### config.mk
export PLATFORM = ihp-sg13g2
export DESIGN_NAME = mem_arbiter
export DESIGN_NICKNAME = d
export VERILOG_FILES = /design/src/rtl/mem_arbiter.sv
export SDC_FILE = /design/constraint.sdc
export NUM_CORES = 1
export LEC_CHECK = 0
export BUFFER_PORTS_ARGS = -buffer_cell sg13g2_buf_2
export CORE_MARGIN = 20
export CORE_UTILIZATION = 52
export CTS_BUF_LIST = sg13g2_buf_2 sg13g2_buf_4 sg13g2_buf_8
export DETAILED_ROUTE_END_ITERATION = 12
export HOLD_SLACK_MARGIN = 0.02
export PLACE_DENSITY = 0.88
export SETUP_SLACK_MARGIN = 0.5
export SLEW_MARGIN = 20
export SYNTH_ARGS = -nofsm -noshare
export SYNTH_HDL_FRONTEND = slang
export SYNTH_SLANG_ARGS = --single-unit
### constraint.sdc
create_clock -name clock -period 1.5 [get_ports clock]
set_input_delay 0.225 -clock clock [delete_from_list [all_inputs] [get_ports clock]]
set_output_delay 0.225 -clock clock [all_outputs]
set_load 0.01 [all_outputs]
### src/rtl/mem_arbiter.sv
// mem_arbiter: round-robin IFU/LSU arbiter onto one memory port, one outstanding
// transaction at a time, each bounded by a WAIT-state timeout.
module mem_arbiter #(
  parameter int          TIMEOUT  = 256,
  parameter logic [31:0] ERR_DATA = 32'hdeadbeef
) (
  input  logic        clock,
  input  logic        reset,
  input  logic        io_ifu_reqValid,
  input  logic [31:0] io_ifu_addr,
  output logic        io_ifu_respValid,
  output logic [31:0] io_ifu_rdata,
  input  logic        io_lsu_reqValid,
  input  logic [31:0] io_lsu_addr,
  input  logic        io_lsu_wen,
  input  logic [31:0] io_lsu_wdata,
  input  logic [3:0]  io_lsu_wmask,
  input  logic [1:0]  io_lsu_size,
  output logic        io_lsu_respValid,
  output logic [31:0] io_lsu_rdata,
  output logic        io_mem_reqValid,
  output logic [31:0] io_mem_addr,
  output logic        io_mem_wen,
  output logic [31:0] io_mem_wdata,
  output logic [3:0]  io_mem_wmask,
  output logic [1:0]  io_mem_size,
  input  logic        io_mem_respValid,
  input  logic [31:0] io_mem_rdata,
  output logic        io_busy,
  output logic        io_timeout,
  output logic        io_stray
);
  typedef enum logic [1:0] {S_IDLE, S_ISSUE, S_WAIT, S_RESP} state_t;
  state_t      r_state;
  logic [15:0] r_cnt;
  logic        r_grant_lsu;
  logic        r_last_lsu;
  logic        w_pick_lsu;
  logic        w_done;
  logic [31:0] w_rdata;
  // On a tie the master that was not served last wins.
  assign w_pick_lsu = io_lsu_reqValid && (!io_ifu_reqValid || !r_last_lsu);
  // A real response on the limit cycle beats the timeout.
  assign w_done     = io_mem_respValid || r_cnt == 16'(TIMEOUT - 1);
  assign w_rdata    = io_mem_respValid ? io_mem_rdata : ERR_DATA;
  assign io_busy    = r_state != S_IDLE;
  always_ff @(posedge clock) begin
    if (reset) begin
      r_state          <= S_IDLE;
      r_cnt            <= '0;
      r_grant_lsu      <= 1'b0;
      r_last_lsu       <= 1'b1;
      io_mem_reqValid  <= 1'b0;
      io_mem_addr      <= '0;
      io_mem_wen       <= 1'b0;
      io_mem_wdata     <= '0;
      io_mem_wmask     <= '0;
      io_mem_size      <= '0;
      io_ifu_respValid <= 1'b0;
      io_ifu_rdata     <= '0;
      io_lsu_respValid <= 1'b0;
      io_lsu_rdata     <= '0;
      io_timeout       <= 1'b0;
      io_stray         <= 1'b0;
    end else begin
      io_mem_reqValid  <= 1'b0;
      io_ifu_respValid <= 1'b0;
      io_lsu_respValid <= 1'b0;
      io_timeout       <= 1'b0;
      io_stray         <= io_mem_respValid && r_state != S_WAIT;
      case (r_state)
        S_IDLE: if (io_ifu_reqValid || io_lsu_reqValid) begin
          r_grant_lsu     <= w_pick_lsu;
          io_mem_addr     <= w_pick_lsu ? io_lsu_addr : io_ifu_addr;
          io_mem_wen      <= w_pick_lsu && io_lsu_wen;
          io_mem_wdata    <= w_pick_lsu ? io_lsu_wdata : '0;
          io_mem_wmask    <= w_pick_lsu ? io_lsu_wmask : '0;
          io_mem_size     <= w_pick_lsu ? io_lsu_size : 2'b10;
          io_mem_reqValid <= 1'b1;
          r_state         <= S_ISSUE;
        end
        S_ISSUE: begin
          r_cnt   <= '0;
          r_state <= S_WAIT;
        end
        S_WAIT: if (w_done) begin
          io_ifu_respValid <= !r_grant_lsu;
          io_lsu_respValid <= r_grant_lsu;
          if (r_grant_lsu) io_lsu_rdata <= w_rdata;
          else io_ifu_rdata <= w_rdata;
          io_timeout <= !io_mem_respValid;
          r_state    <= S_RESP;
        end else r_cnt <= r_cnt + 16'd1;
        S_RESP: begin
          r_last_lsu <= r_grant_lsu;
          r_state    <= S_IDLE;
        end
      endcase
    end
  end
endmodule

After elaboration in Yosys (flattened, before gate mapping)
Cells that the tools add are included.
{"block": "op_classes", "addsub": 1, "mul": 0, "div": 0, "magnitude_cmp": 0, "n_eq_ne": 8, "shift": 0, "mux": 11, "bitwise": 4, "n_reduce_logical": 20}
{"cell": "two-way mux 32 bit", "count": 3}
{"cell": "one-hot mux 16 bit (2 select lines)", "count": 1}
{"cell": "adder 16 x 1 -> 16 bit, second input constant", "count": 1}
{"cell": "equality test 16 x 8 -> 1 bit, second input constant", "count": 1}
{"cell": "two-way mux 16 bit", "count": 1}
{"cell": "!= test 2 bit, second input constant", "count": 4}
{"cell": "one-hot mux 2 bit (4 select lines)", "count": 1}
{"cell": "two-way mux 2 bit", "count": 3}
{"cell": "AND reduction 2 bit", "count": 3}
{"cell": "AND reduction 3 bit", "count": 2}
{"cell": "equality test 2 bit, second input constant", "count": 2}
{"cell": "logical NOT 1 bit", "count": 4}
{"cell": "two-way mux 4 bit", "count": 1}
{"cell": "inverter 1 bit", "count": 4}
{"cell": "nonzero test 2 bit", "count": 2}
{"cell": "logical AND 1 bit", "count": 3}
{"cell": "logical OR 1 bit", "count": 3}
{"cell": "OR reduction 3 bit", "count": 1}
{"cell": "equality test 2 x 1 -> 1 bit, second input constant", "count": 1}
{"cell": "logical NOT 2 bit", "count": 1}
{"cell": "OR reduction 2 bit", "count": 1}
{"cell": "two-way mux 1 bit", "count": 1}
{"block": "word_totals", "ff_bits": 160, "latchBits": 0, "ram_bits": 0, "romBits": 0, "in_bits": 140, "out_inout_bits": 141, "elab_cells": 60, "n_memories": 0}

Logic depth before layout (Yosys ltp)
Gate-level depths: netlist of the first run.
{"block": "logic_depth", "word_depth": 4, "mapped_depth": 7, "depth_no_buf": 5}

Worst setup path after synthesis of the first run
Ideal clock, no wire load.
{"block": "synth_path", "path_type": "reg-to-reg", "from": "reg r_cnt[8]", "to": "reg io_ifu_rdata[10]", "setup_ps": 138, "arrival_time_ps": 1034, "slack_ps": 328, "path_stages_with_launch": 8, "path_buffers": 3, "synth_period_minus_slack_ps": 1172, "path_cell_list": "dfrbpq_1 buf_8 or4_1 nor4_2 o21ai_1 buf_2 buf_4 a221oi_1"}
{"block": "synth_via", "elab_chain_cells": 3}
{"item": "start: declaration", "line_no": "35", "rtl": "logic [15:0] r_cnt;"}
{"item": "start signal: assignment", "line_no": "93", "rtl": "end else r_cnt <= r_cnt + 16'd1;"}
{"item": "equality test 16 x 8 -> 1 bit", "line_no": "44", "rtl": "assign w_done = io_mem_respValid || r_cnt == 16'(TIMEOUT - 1);"}
{"item": "logical OR 1 bit", "line_no": "44"}
{"item": "AND reduction 3 bit (no line)"}
{"item": "end signal: assignment", "line_no": "90", "rtl": "else io_ifu_rdata <= w_rdata;"}
{"item": "end: declaration", "line_no": "12", "rtl": "output logic [31:0] io_ifu_rdata,"}
No other way between the ends.
A chain may end at the register's enable or synchronous reset.

Worst setup path in the final report of the first run
{"block": "layout_path", "from": "reg r_cnt[2]", "to": "reg io_lsu_rdata[27]"}
{"block": "layout_via", "elab_chain_cells": 3}
{"item": "equality test 16 x 8 -> 1 bit", "line_no": "44"}
{"item": "logical OR 1 bit", "line_no": "44"}
{"item": "AND reduction 3 bit (no line)"}
{"item": "end signal: assignment", "line_no": "89", "rtl": "if (r_grant_lsu) io_lsu_rdata <= w_rdata;"}
{"item": "end: declaration", "line_no": "20", "rtl": "output logic [31:0] io_lsu_rdata,"}
No other way between the ends.

==> impl_metrics.toml, run 1 <==
[run_status]
status = "finished, violations left"
violations = "max-fanout violations"

[global_route]
grt_pass1_vias = 7820
grt_pass1_wl_mm = 55.8
antenna_found_initial = 0
overflow = 0
grt_max_degree = 17
grt_usage_pct = 11.8

[cts]
clock_latency_ns = 0.31
h-tree-depth = 5
cts-buffers-inserted = 49
clock_path_buffers = 3
ctsRootBufferMaster = "buf_8"
clk_pin_slew_ns = 0.03
postCtsHoldBufs = 0
cts_sinks = 160
tritoncts = "done"

[timing]
setup_viol_count_final = 0
hold_violations = 0
fmax_ghz = 0.706
fin_crit_sh_pct = 94.4
tightestPinTransition_ns = 0.253
relSlewSlack_pct = 89.9
drv_fanout = 1
rsz0062_at_grt = "true"
slew_violations = 0
min_period_ns = 1.42
setup_tns_ns = 0
clock_skew_ns = 0.0116

[detailed_routing]
drc = 0
first_pass_iters = 5
metal3_length_mm = 16.2
routed-via-count = 8688
viasPerCell = 6.21
antenna_left = 0
routed_wl_mm = 44.9
wl_metal2_mm = 23.6
wl_metal4_mm = 5.03
wl_per_cell_um = 32.1
dr.max_layer_used = "Metal5"
first_iter_violations = 786

[cells_and_area]
nFillCells = 858
layout.nets = 1540
antenna_cells = 0
syn_to_final_growth_pct = 54.7
drive_gt1_share_pct = 38.3

[run]
cap_violations = 0

[floorplan]
start_util_pct = 53.4
tap_cells = 0
ioPinCount = 281
dieArea_um2 = 41100
fp.dieW_um = 203
num_rows = 42
core_um2 = 25800
die_h_um = 203

[synthesis]
synth_area_leaders = "dfrbpq_1 (57%), nor2_1 (5.8%), a221oi_1 (5.4%)"
yosysTopAreaCellShare_pct = 57.0
syn-cell-area_um2 = 13800
syn_avg_cell_area_um2 = 17.0
yosysWarnings = 1
synth.ff_latch_count = 160
yosys.area.top_type = "dfrbpq_1"
synthCells = 808
synthDistinctLibCells = 29
yosysSeqAreaShare_pct = 57.0

[critical_path]
required_ns = 1.65
end_kind = "flip-flop"
worstSetupPathType = "flip-flop to flip-flop"
startpoint_type = "flip-flop"
critical_path.max_fanout = 7
worst-endpoint-arrival_ns = 1.56

[placement]
gp_congestion = 0.630
place_hpwl_mm = 27.9
port_buffers = 280

[power]
finalPower_uw = 11500
leakagePower_uw = 0.486
vdd_drop_max_mv = 6.01
powerDensity_nw_per_um2 = 541

[worst_hold_path]
min-delay-path-class = "input pin to flip-flop"
-- cell usage in the layout, fill, tap and decap left out --
master and count:
nand2_1 6, tiehi 160, mux2_1 11, a21o_1 16
and2_1 10, a21oi_1 29, nand4_1 3, inv_2 1
buf_8 83, inv_1 115, nor2b_2 1, a21oi_2 9
or3_1 2, nand2_2 1, buf_16 18, nor3_2 60
nand3b_1 10, nand3_1 3, nor2b_1 17, and3_2 1
or2_1 6, nor4_2 4, buf_4 7, a22oi_1 38
or4_1 3, dfrbpq_1 146, nor4_1 4, nor2_1 80
o21ai_1 6, and4_1 1, nor2_2 30, a221oi_1 51
nor3_1 12, buf_1 96, nand2b_2 2, nand2b_1 5
buf_2 305, dfrbpq_2 14, and3_1 33
-- cells in the mapped netlist, drive strengths merged --
library cell and count:
tiehi 1, nor4 8, and2 10, a221oi 51, nand2 7, buf 77, a21oi 38, nand3 3
or2 6, inv 116, or4 3, a21o 16, nand4 3, o21ai 6, nor3 72, nand2b 7
nand3b 10, and3 34, nor2b 18, a22oi 38, dfrbpq 160, or3 2, mux2 11, nor2 110
and4 1
-- final timing paths --
| kind | from | end | slack (ns) | cells after the start |
|---|---|---|---|---|
| worst max-delay path | r_cnt[2] | io_lsu_rdata[27] | 0.08 | 6 |
| worst min register to register | io_mem_size[1] | io_mem_size[1] | 0.30 | 2 |
| worst max register to register | r_cnt[2] | io_lsu_rdata[27] | 0.08 | 6 |
| worst min-delay path | io_lsu_wdata[11] | io_mem_wdata[11] | 0.10 | 3 |
-- metal layers --
metal / up-vias / global-route usage, %
Metal3: 637 / 16.2
Metal1: 3909 / -
Metal5: - / 0
Metal4: 17 / 1.64
Metal2: 4125 / 31.5
-- layout make-up --
cell class / instances / area (µm²) / area share, %
Sequential cell: 160 / 7860 / 37.0
Tie cell: 160 / 1160 / 5.46
Timing Repair Buffer: 459 / 5170 / 24.3
Inverter: 116 / 633 / 2.98
Multi-Input combinational cell: 454 / 5270 / 24.8
Clock buffer: 50 / 1160 / 5.48
-- per-stage QoR --
stage                     setup WS [ns]  instance area [µm²]  std cells  utilization (%)  hold WS (ns)
after global routing            0.00892                21300       1399             82.6        0.0818
after floorplan                   0.364                15000        967                -         0.282
after global placement            0.143                17700       1283             68.8         0.288
after detailed placement          0.112                17700       1283             68.8         0.291
final                            0.0838                21300       1399             82.6         0.103
after CTS                         0.258                19700       1373             76.4        0.0826
-- worst max-delay path: stages (launching register included) --
cell      delay (ns)
dfrbpq_2        0.19
nand4_1         0.22
nor4_2          0.26
o21ai_1         0.18
buf_8           0.14
buf_8           0.08
a221oi_1        0.18
-- logic make-up after synthesis --
kind of cell    count (synthesis)  synth area share (%)
compound gates                149                  12.8
mux                            11                  1.45
buf+inv                       193                  9.21
flops                         160                  57.0
other cells                     1                0.0528
simple gates                  294                  19.5
-- flip-flops by register name, summed over array words and instances, names as in the netlist, 2 cells and up --
| name | flops |
|---|---|
| io_mem_size | 2 |
| r_cnt | 16 |
| io_mem_wdata | 32 |
| io_mem_wmask | 4 |
| io_lsu_rdata | 32 |
| r_state | 2 |
| io_ifu_rdata | 32 |
| io_mem_addr | 32 |
-- where the power goes --
group | switching [µW] | internal [µW] | total (µW)
logic | 799 | 787 | 1590
registers | 94.5 | 6060 | 6160
clock network | 1350 | 2400 | 3760
-- what timing repair did --
action,CTS,global route
setup endpoints to repair,151,152
pin swaps,43,96
setup buffers,40,26
resized for setup,93,180
gates cloned,0,0
Power figures use the tool's default switching activity.
==> inputs of run 2 (changes only) <==
--- a/config.mk
+++ b/config.mk
@@ -11,7 +11,7 @@
 export CTS_BUF_LIST = sg13g2_buf_2 sg13g2_buf_4 sg13g2_buf_8
 export DETAILED_ROUTE_END_ITERATION = 12
 export HOLD_SLACK_MARGIN = 0.02
-export PLACE_DENSITY = 0.88
+export PLACE_DENSITY = 0.9
 export SETUP_SLACK_MARGIN = 0.5
 export SLEW_MARGIN = 20
 export SYNTH_ARGS = -nofsm -noshare
==> run 2 against run 1 <==
Effect of this change: the run still ends with max-fanout violations unresolved; clock power is 2% lower; register-to-register slack better by 0.04 ns; worst hold slack worse by 0.0010 ns; sequential power barely moved; global-route usage about the same; utilization fell by 3.7 points; sequential share of layout area grew 1.8 points; wire length shrank 7.7%; sequential cell count did not move.
==> impl_metrics.toml, run 2 (synthesized netlist as in run 1, its figures left out) <==
[floorplan]
start_util_pct = 53.4
dieArea_um2 = 41100
num_rows = 42
die_h_um = 203
tap_cells = 0
core_um2 = 25800
fp.dieW_um = 203
ioPinCount = 281

[worst_hold_path]
whs_endpoint = "io_mem_wdata[27]"
hold_depth = 3
min-delay-path-class = "input pin to flip-flop"
hold_start = "io_lsu_wdata[27]"

[run_status]
violations = "max-fanout violations"
status = "finished, violations left"

[detailed_routing]
viasPerCell = 5.93
antenna_left = 0
routed-via-count = 8265
wl_per_cell_um = 29.8
first_pass_iters = 5
first_iter_violations = 693
drc = 0
routed_wl_mm = 41.5

[power]
vdd_drop_max_mv = 7.63
powerDensity_nw_per_um2 = 546
leakagePower_uw = 0.514

[placement]
port_buffers = 280
place_hpwl_mm = 28.2
gp_congestion = 0.636

[timing]
fmax_ghz = 0.726
drv_fanout = 1
fin_crit_sh_pct = 91.8
rsz0062_at_grt = "true"
tightestPinTransition_ns = 0.206
min_period_ns = 1.38
setup_viol_count_final = 0
slew_violations = 0
clock_skew_ns = 0.00745
hold_violations = 0
holdWs_ns = 0.102
relSlewSlack_pct = 91.8
setup_tns_ns = 0

[global_route]
antenna_found_initial = 0
overflow = 0
grt_max_degree = 17
grt_pass1_vias = 7597
grt_usage_pct = 11.8
grt_pass1_wl_mm = 55.6

[critical_path]
cp_top_family = "buffers and inverters"
ff2ff_path_depth = 8
worst-path-buf-inv = 4
path_cells = "nand4_1 > buf_2 > nor4_2 > o21ai_1 > buf_2 > buf_8 > buf_4 > a221oi_1"
r2r_start = "r_cnt[6]"
critical_path.max_fanout = 7
worst-endpoint-arrival_ns = 1.52
cp_slowest_cell = "nor4_2"
startpoint_type = "flip-flop"
worstSetupPathType = "flip-flop to flip-flop"
worstReg2RegEnd = "io_lsu_rdata[12]"
critPathMostFrequentCell = "buf_2"
end_kind = "flip-flop"
cp_slowest_stage_delay_ns = 0.21
r2r_slack_ns = 0.12
required_ns = 1.65

[run]
cap_violations = 0

[cts]
cts-buffers-inserted = 49
clock_path_buffers = 3
cts_sinks = 160
tritoncts = "done"
clock_latency_ns = 0.31
h-tree-depth = 5
clk_pin_slew_ns = 0.03
ctsRootBufferMaster = "buf_8"

[cells_and_area]
fin_util_pct = 78.9
layout.nets = 1534
final_common_cell = "buf_2"
syn_to_final_growth_pct = 47.7
antenna_cells = 0
drive_gt1_share_pct = 34.5
most-common-layout-cells = "buf_2 (310), tiehi (160), dfrbpq_1 (144), inv_1 (115), nor2_1 (105)"
-- run 2: changes by cell type in the layout (fill, tap and decap cells not counted), moves of 3 or more --
cell and delta:
a21oi_2 -6, buf_1 +5, a21oi_1 +6, buf_16 -17, nor3_2 -17, nor4_2 +3
nor2_1 +25, buf_2 +5, buf_8 -7, buf_4 +8, nor3_1 +17, nor4_1 -3
nor2_2 -25
-- run 2: area by class of cell --
type	count	area [µm²]
repair buffers	453	4440
multi-input cells	454	5050
inverters	116	633
tie cells	160	1160
flip-flops and latches	160	7870
clock buffers	50	1160
fillers	940	5440
-- run 2: worst max-delay path by stage --
stage	cells after the start	start	end
after detailed placement	6	r_cnt[9]	io_lsu_rdata[15]
final	8	r_cnt[6]	io_lsu_rdata[12]
after CTS	6	r_cnt[12]	io_lsu_rdata[15]
after global placement	6	r_cnt[9]	io_ifu_rdata[20]
after global routing	15	r_cnt[6]	r_cnt[6]
after floorplan	7	r_cnt[8]	io_ifu_rdata[10]
-- run 2: repair_timing --
action,CTS,global route
setup endpoints to repair,156,141
gates resized for setup,77,102
setup buffers,35,35
hold buffers,0,0
hold endpoints to repair,0,0
pin swaps,22,36
-- run 2: power by group --
part | total, µW | switching, µW | internal (µW)
combinational | 1250 | 691 | 562
clock | 3690 | 1290 | 2400
sequential | 6140 | 77.3 | 6060
-- run 2: per-stage QoR --
stage          instances  cell area, µm²  power [µW]  worst slack [ns]
2_1_floorplan        967           15000        6680             0.364
3_3_place_gp        1273           17600        7110             0.175
3_5_place_dp        1273           17600        7150            0.0821
4_1_cts             1358           19400       10800             0.236
5_1_grt             1393           20300       11400            0.0353
6_report            1393           20300       11100             0.123
-- run 2: worst reg2reg max path, delay by kind of cell, from the launching register on --
family | cells | stage delay [ns]
flip-flops | 1 | 0.19
AO/OA/AOI/OAI | 2 | 0.29
AND/OR/NAND/NOR | 2 | 0.32
buffers and inverters | 4 | 0.43
-- run 2: per-layer routing --
metal / wire [µm] / up-vias / track usage [%]
Metal1: - / 3896 / -
Metal2: 22200 / 3878 / 32.6
Metal3: 15600 / 480 / 16.2
Metal4: 3560 / 11 / 0.590
Metal5: 67 / - / 0
==> inputs of run 3 (changes only) <==
--- a/config.mk
+++ b/config.mk
@@ -12,6 +12,7 @@
 export DETAILED_ROUTE_END_ITERATION = 12
 export HOLD_SLACK_MARGIN = 0.02
 export PLACE_DENSITY = 0.9
+export REMOVE_ABC_BUFFERS = 1
 export SETUP_SLACK_MARGIN = 0.5
 export SLEW_MARGIN = 20
 export SYNTH_ARGS = -nofsm -noshare
==> run 3 against run 2 <==
Effect of this change: the run still ends with max-fanout violations unresolved; maximum frequency fell by 2.6%; non-clock buffer count decreased by 8; register-to-register slack got worse by 0.04 ns; combinational power is 30% higher; clock skew up 0.0036 ns; sequential share of layout area fell by 1.5 points; clock power rose by 3%; utilization grew 3.1 points; worst hold slack gained 0.0068 ns; count of clock-buffer cells in the layout fell by 1; critical path type unchanged; largest power group unchanged.
==> impl_metrics.toml, run 3 (synthesized netlist as in run 1, its figures left out) <==
[floorplan]
tap_cells = 0
core_um2 = 25800
start_util_pct = 53.4
ioPinCount = 281
die_h_um = 203
dieArea_um2 = 41100
fp.dieW_um = 203
num_rows = 42

[placement]
port_buffers = 280
place_hpwl_mm = 27.9
place_area_um2 = 17600
post-place-ws_ns = 0.0827
gp_congestion = 0.614

[timing]
min_period_ns = 1.41
fmax_ghz = 0.707
rsz0062_at_grt = "true"
setup_viol_count_final = 0
setup_ws_ns = 0.0858
slew_violations = 0
hold_violations = 0
tightestPinTransition_ns = 0.260
clock_skew_ns = 0.0110
fin_crit_sh_pct = 94.3
holdWs_ns = 0.108
drv_fanout = 1
relSlewSlack_pct = 89.6

[cts]
postCtsHoldBufs = 0
cts_sinks = 160
clock_path_buffers = 3
h-tree-depth = 5
ctsRootBufferMaster = "buf_8"
cts-buffers-inserted = 49
tritoncts = "done"
clk_pin_slew_ns = 0.03
clock_latency_ns = 0.31

[critical_path]
worst-endpoint-arrival_ns = 1.55
required_ns = 1.64
startpoint_type = "flip-flop"
critical_path.max_fanout = 5
worstSetupPathType = "flip-flop to flip-flop"
end_kind = "flip-flop"

[cells_and_area]
final_common_cell = "buf_2"
drive_gt1_share_pct = 37.1
nFillCells = 698
seqCellArea_um2 = 7860
most-common-layout-cells = "buf_2 (301), tiehi (160), dfrbpq_1 (146), inv_1 (115), nor2_1 (93)"
antenna_cells = 0
final_area_um2 = 21100
multi_input_area_um2 = 5250
layout.nets = 1526
syn_to_final_growth_pct = 53.6

[global_route]
grtUsagemetal2_pct = 34.6
grt_pass1_vias = 7857
grt_use_metal3_pct = 15.4
grt_usage_pct = 12.3
grt_max_degree = 17
antenna_found_initial = 0
busiest_layer = "Metal2"
grt_pass1_wl_mm = 58.1
overflow = 0
use_metal4_pct = 1.58

[run]
cap_violations = 0

[run_status]
violations = "max-fanout violations"
status = "finished, violations left"

[detailed_routing]
routed-via-count = 9322
routed_wl_mm = 49.9
viasPerCell = 6.74
antenna_left = 0
first_pass_iters = 5
wl_per_cell_um = 36.0
drc = 0
first_iter_violations = 1266

[power]
leakagePower_uw = 0.527
powerDensity_nw_per_um2 = 549
vdd_drop_max_mv = 9.05

[worst_hold_path]
min-delay-path-class = "input pin to flip-flop"
==> run 3: cell type report <==
class	count	share of cell area, %
multi-input cells	454	24.8
repair buffers	445	23.9
tie cells	160	5.50
flip-flops and latches	160	37.2
clock buffers	49	5.47
inverters	116	3.02
==> run 3: layer usage <==
| metal | wire length [µm] | share of wire, % |
|---|---|---|
| Metal2 | 25700 | 52 |
| Metal3 | 16800 | 34 |
| Metal4 | 7290 | 15 |
| Metal5 | 65 | 0.13 |
==> run 3: timing repair <==
item / 4_1_cts / 5_1_grt
setup endpoints to repair: 157 / 157
resized for setup: 113 / 142
pin swaps: 67 / 109
gates cloned: 0 / 0
setup buffers: 35 / 18
==> run 3: path summary, 6_finish.rpt <==
path               startpoint                to  slack (ns)  depth (start not counted)
max                  r_cnt[3]          r_cnt[7]        0.09                          7
min          io_lsu_wdata[29]  io_mem_wdata[29]        0.11                          3
max reg2reg          r_cnt[3]          r_cnt[7]        0.09                          7
min reg2reg   io_mem_addr[22]   io_mem_addr[22]        0.31                          2
==> run 3: stage by stage <==
step	power, µW	TNS (ns)	utilization, %	instances
after detailed placement	7150	0	68.5	1282
final	11600	0	82.0	1384
after CTS	10900	0	76.0	1366
after global routing	11800	-0.0167	82.0	1384
after floorplan	6590	-44.63	-	890
after global placement	7110	0	68.5	1281
==> run 3: critical path, cell delays in order (launching register included) <==
cell	delay [ns]
dfrbpq_2	0.20
nand4_1	0.21
nor4_2	0.27
buf_2	0.16
buf_8	0.08
buf_16	0.07
nor2_2	0.04
a221oi_1	0.21
==> run 3: where the power goes <==
group          total, µW  internal, µW  switching (µW)
registers           6160          6060            97.3
logic               1620           789             830
clock network       3810          2390            1420
total              11600          9240            2340
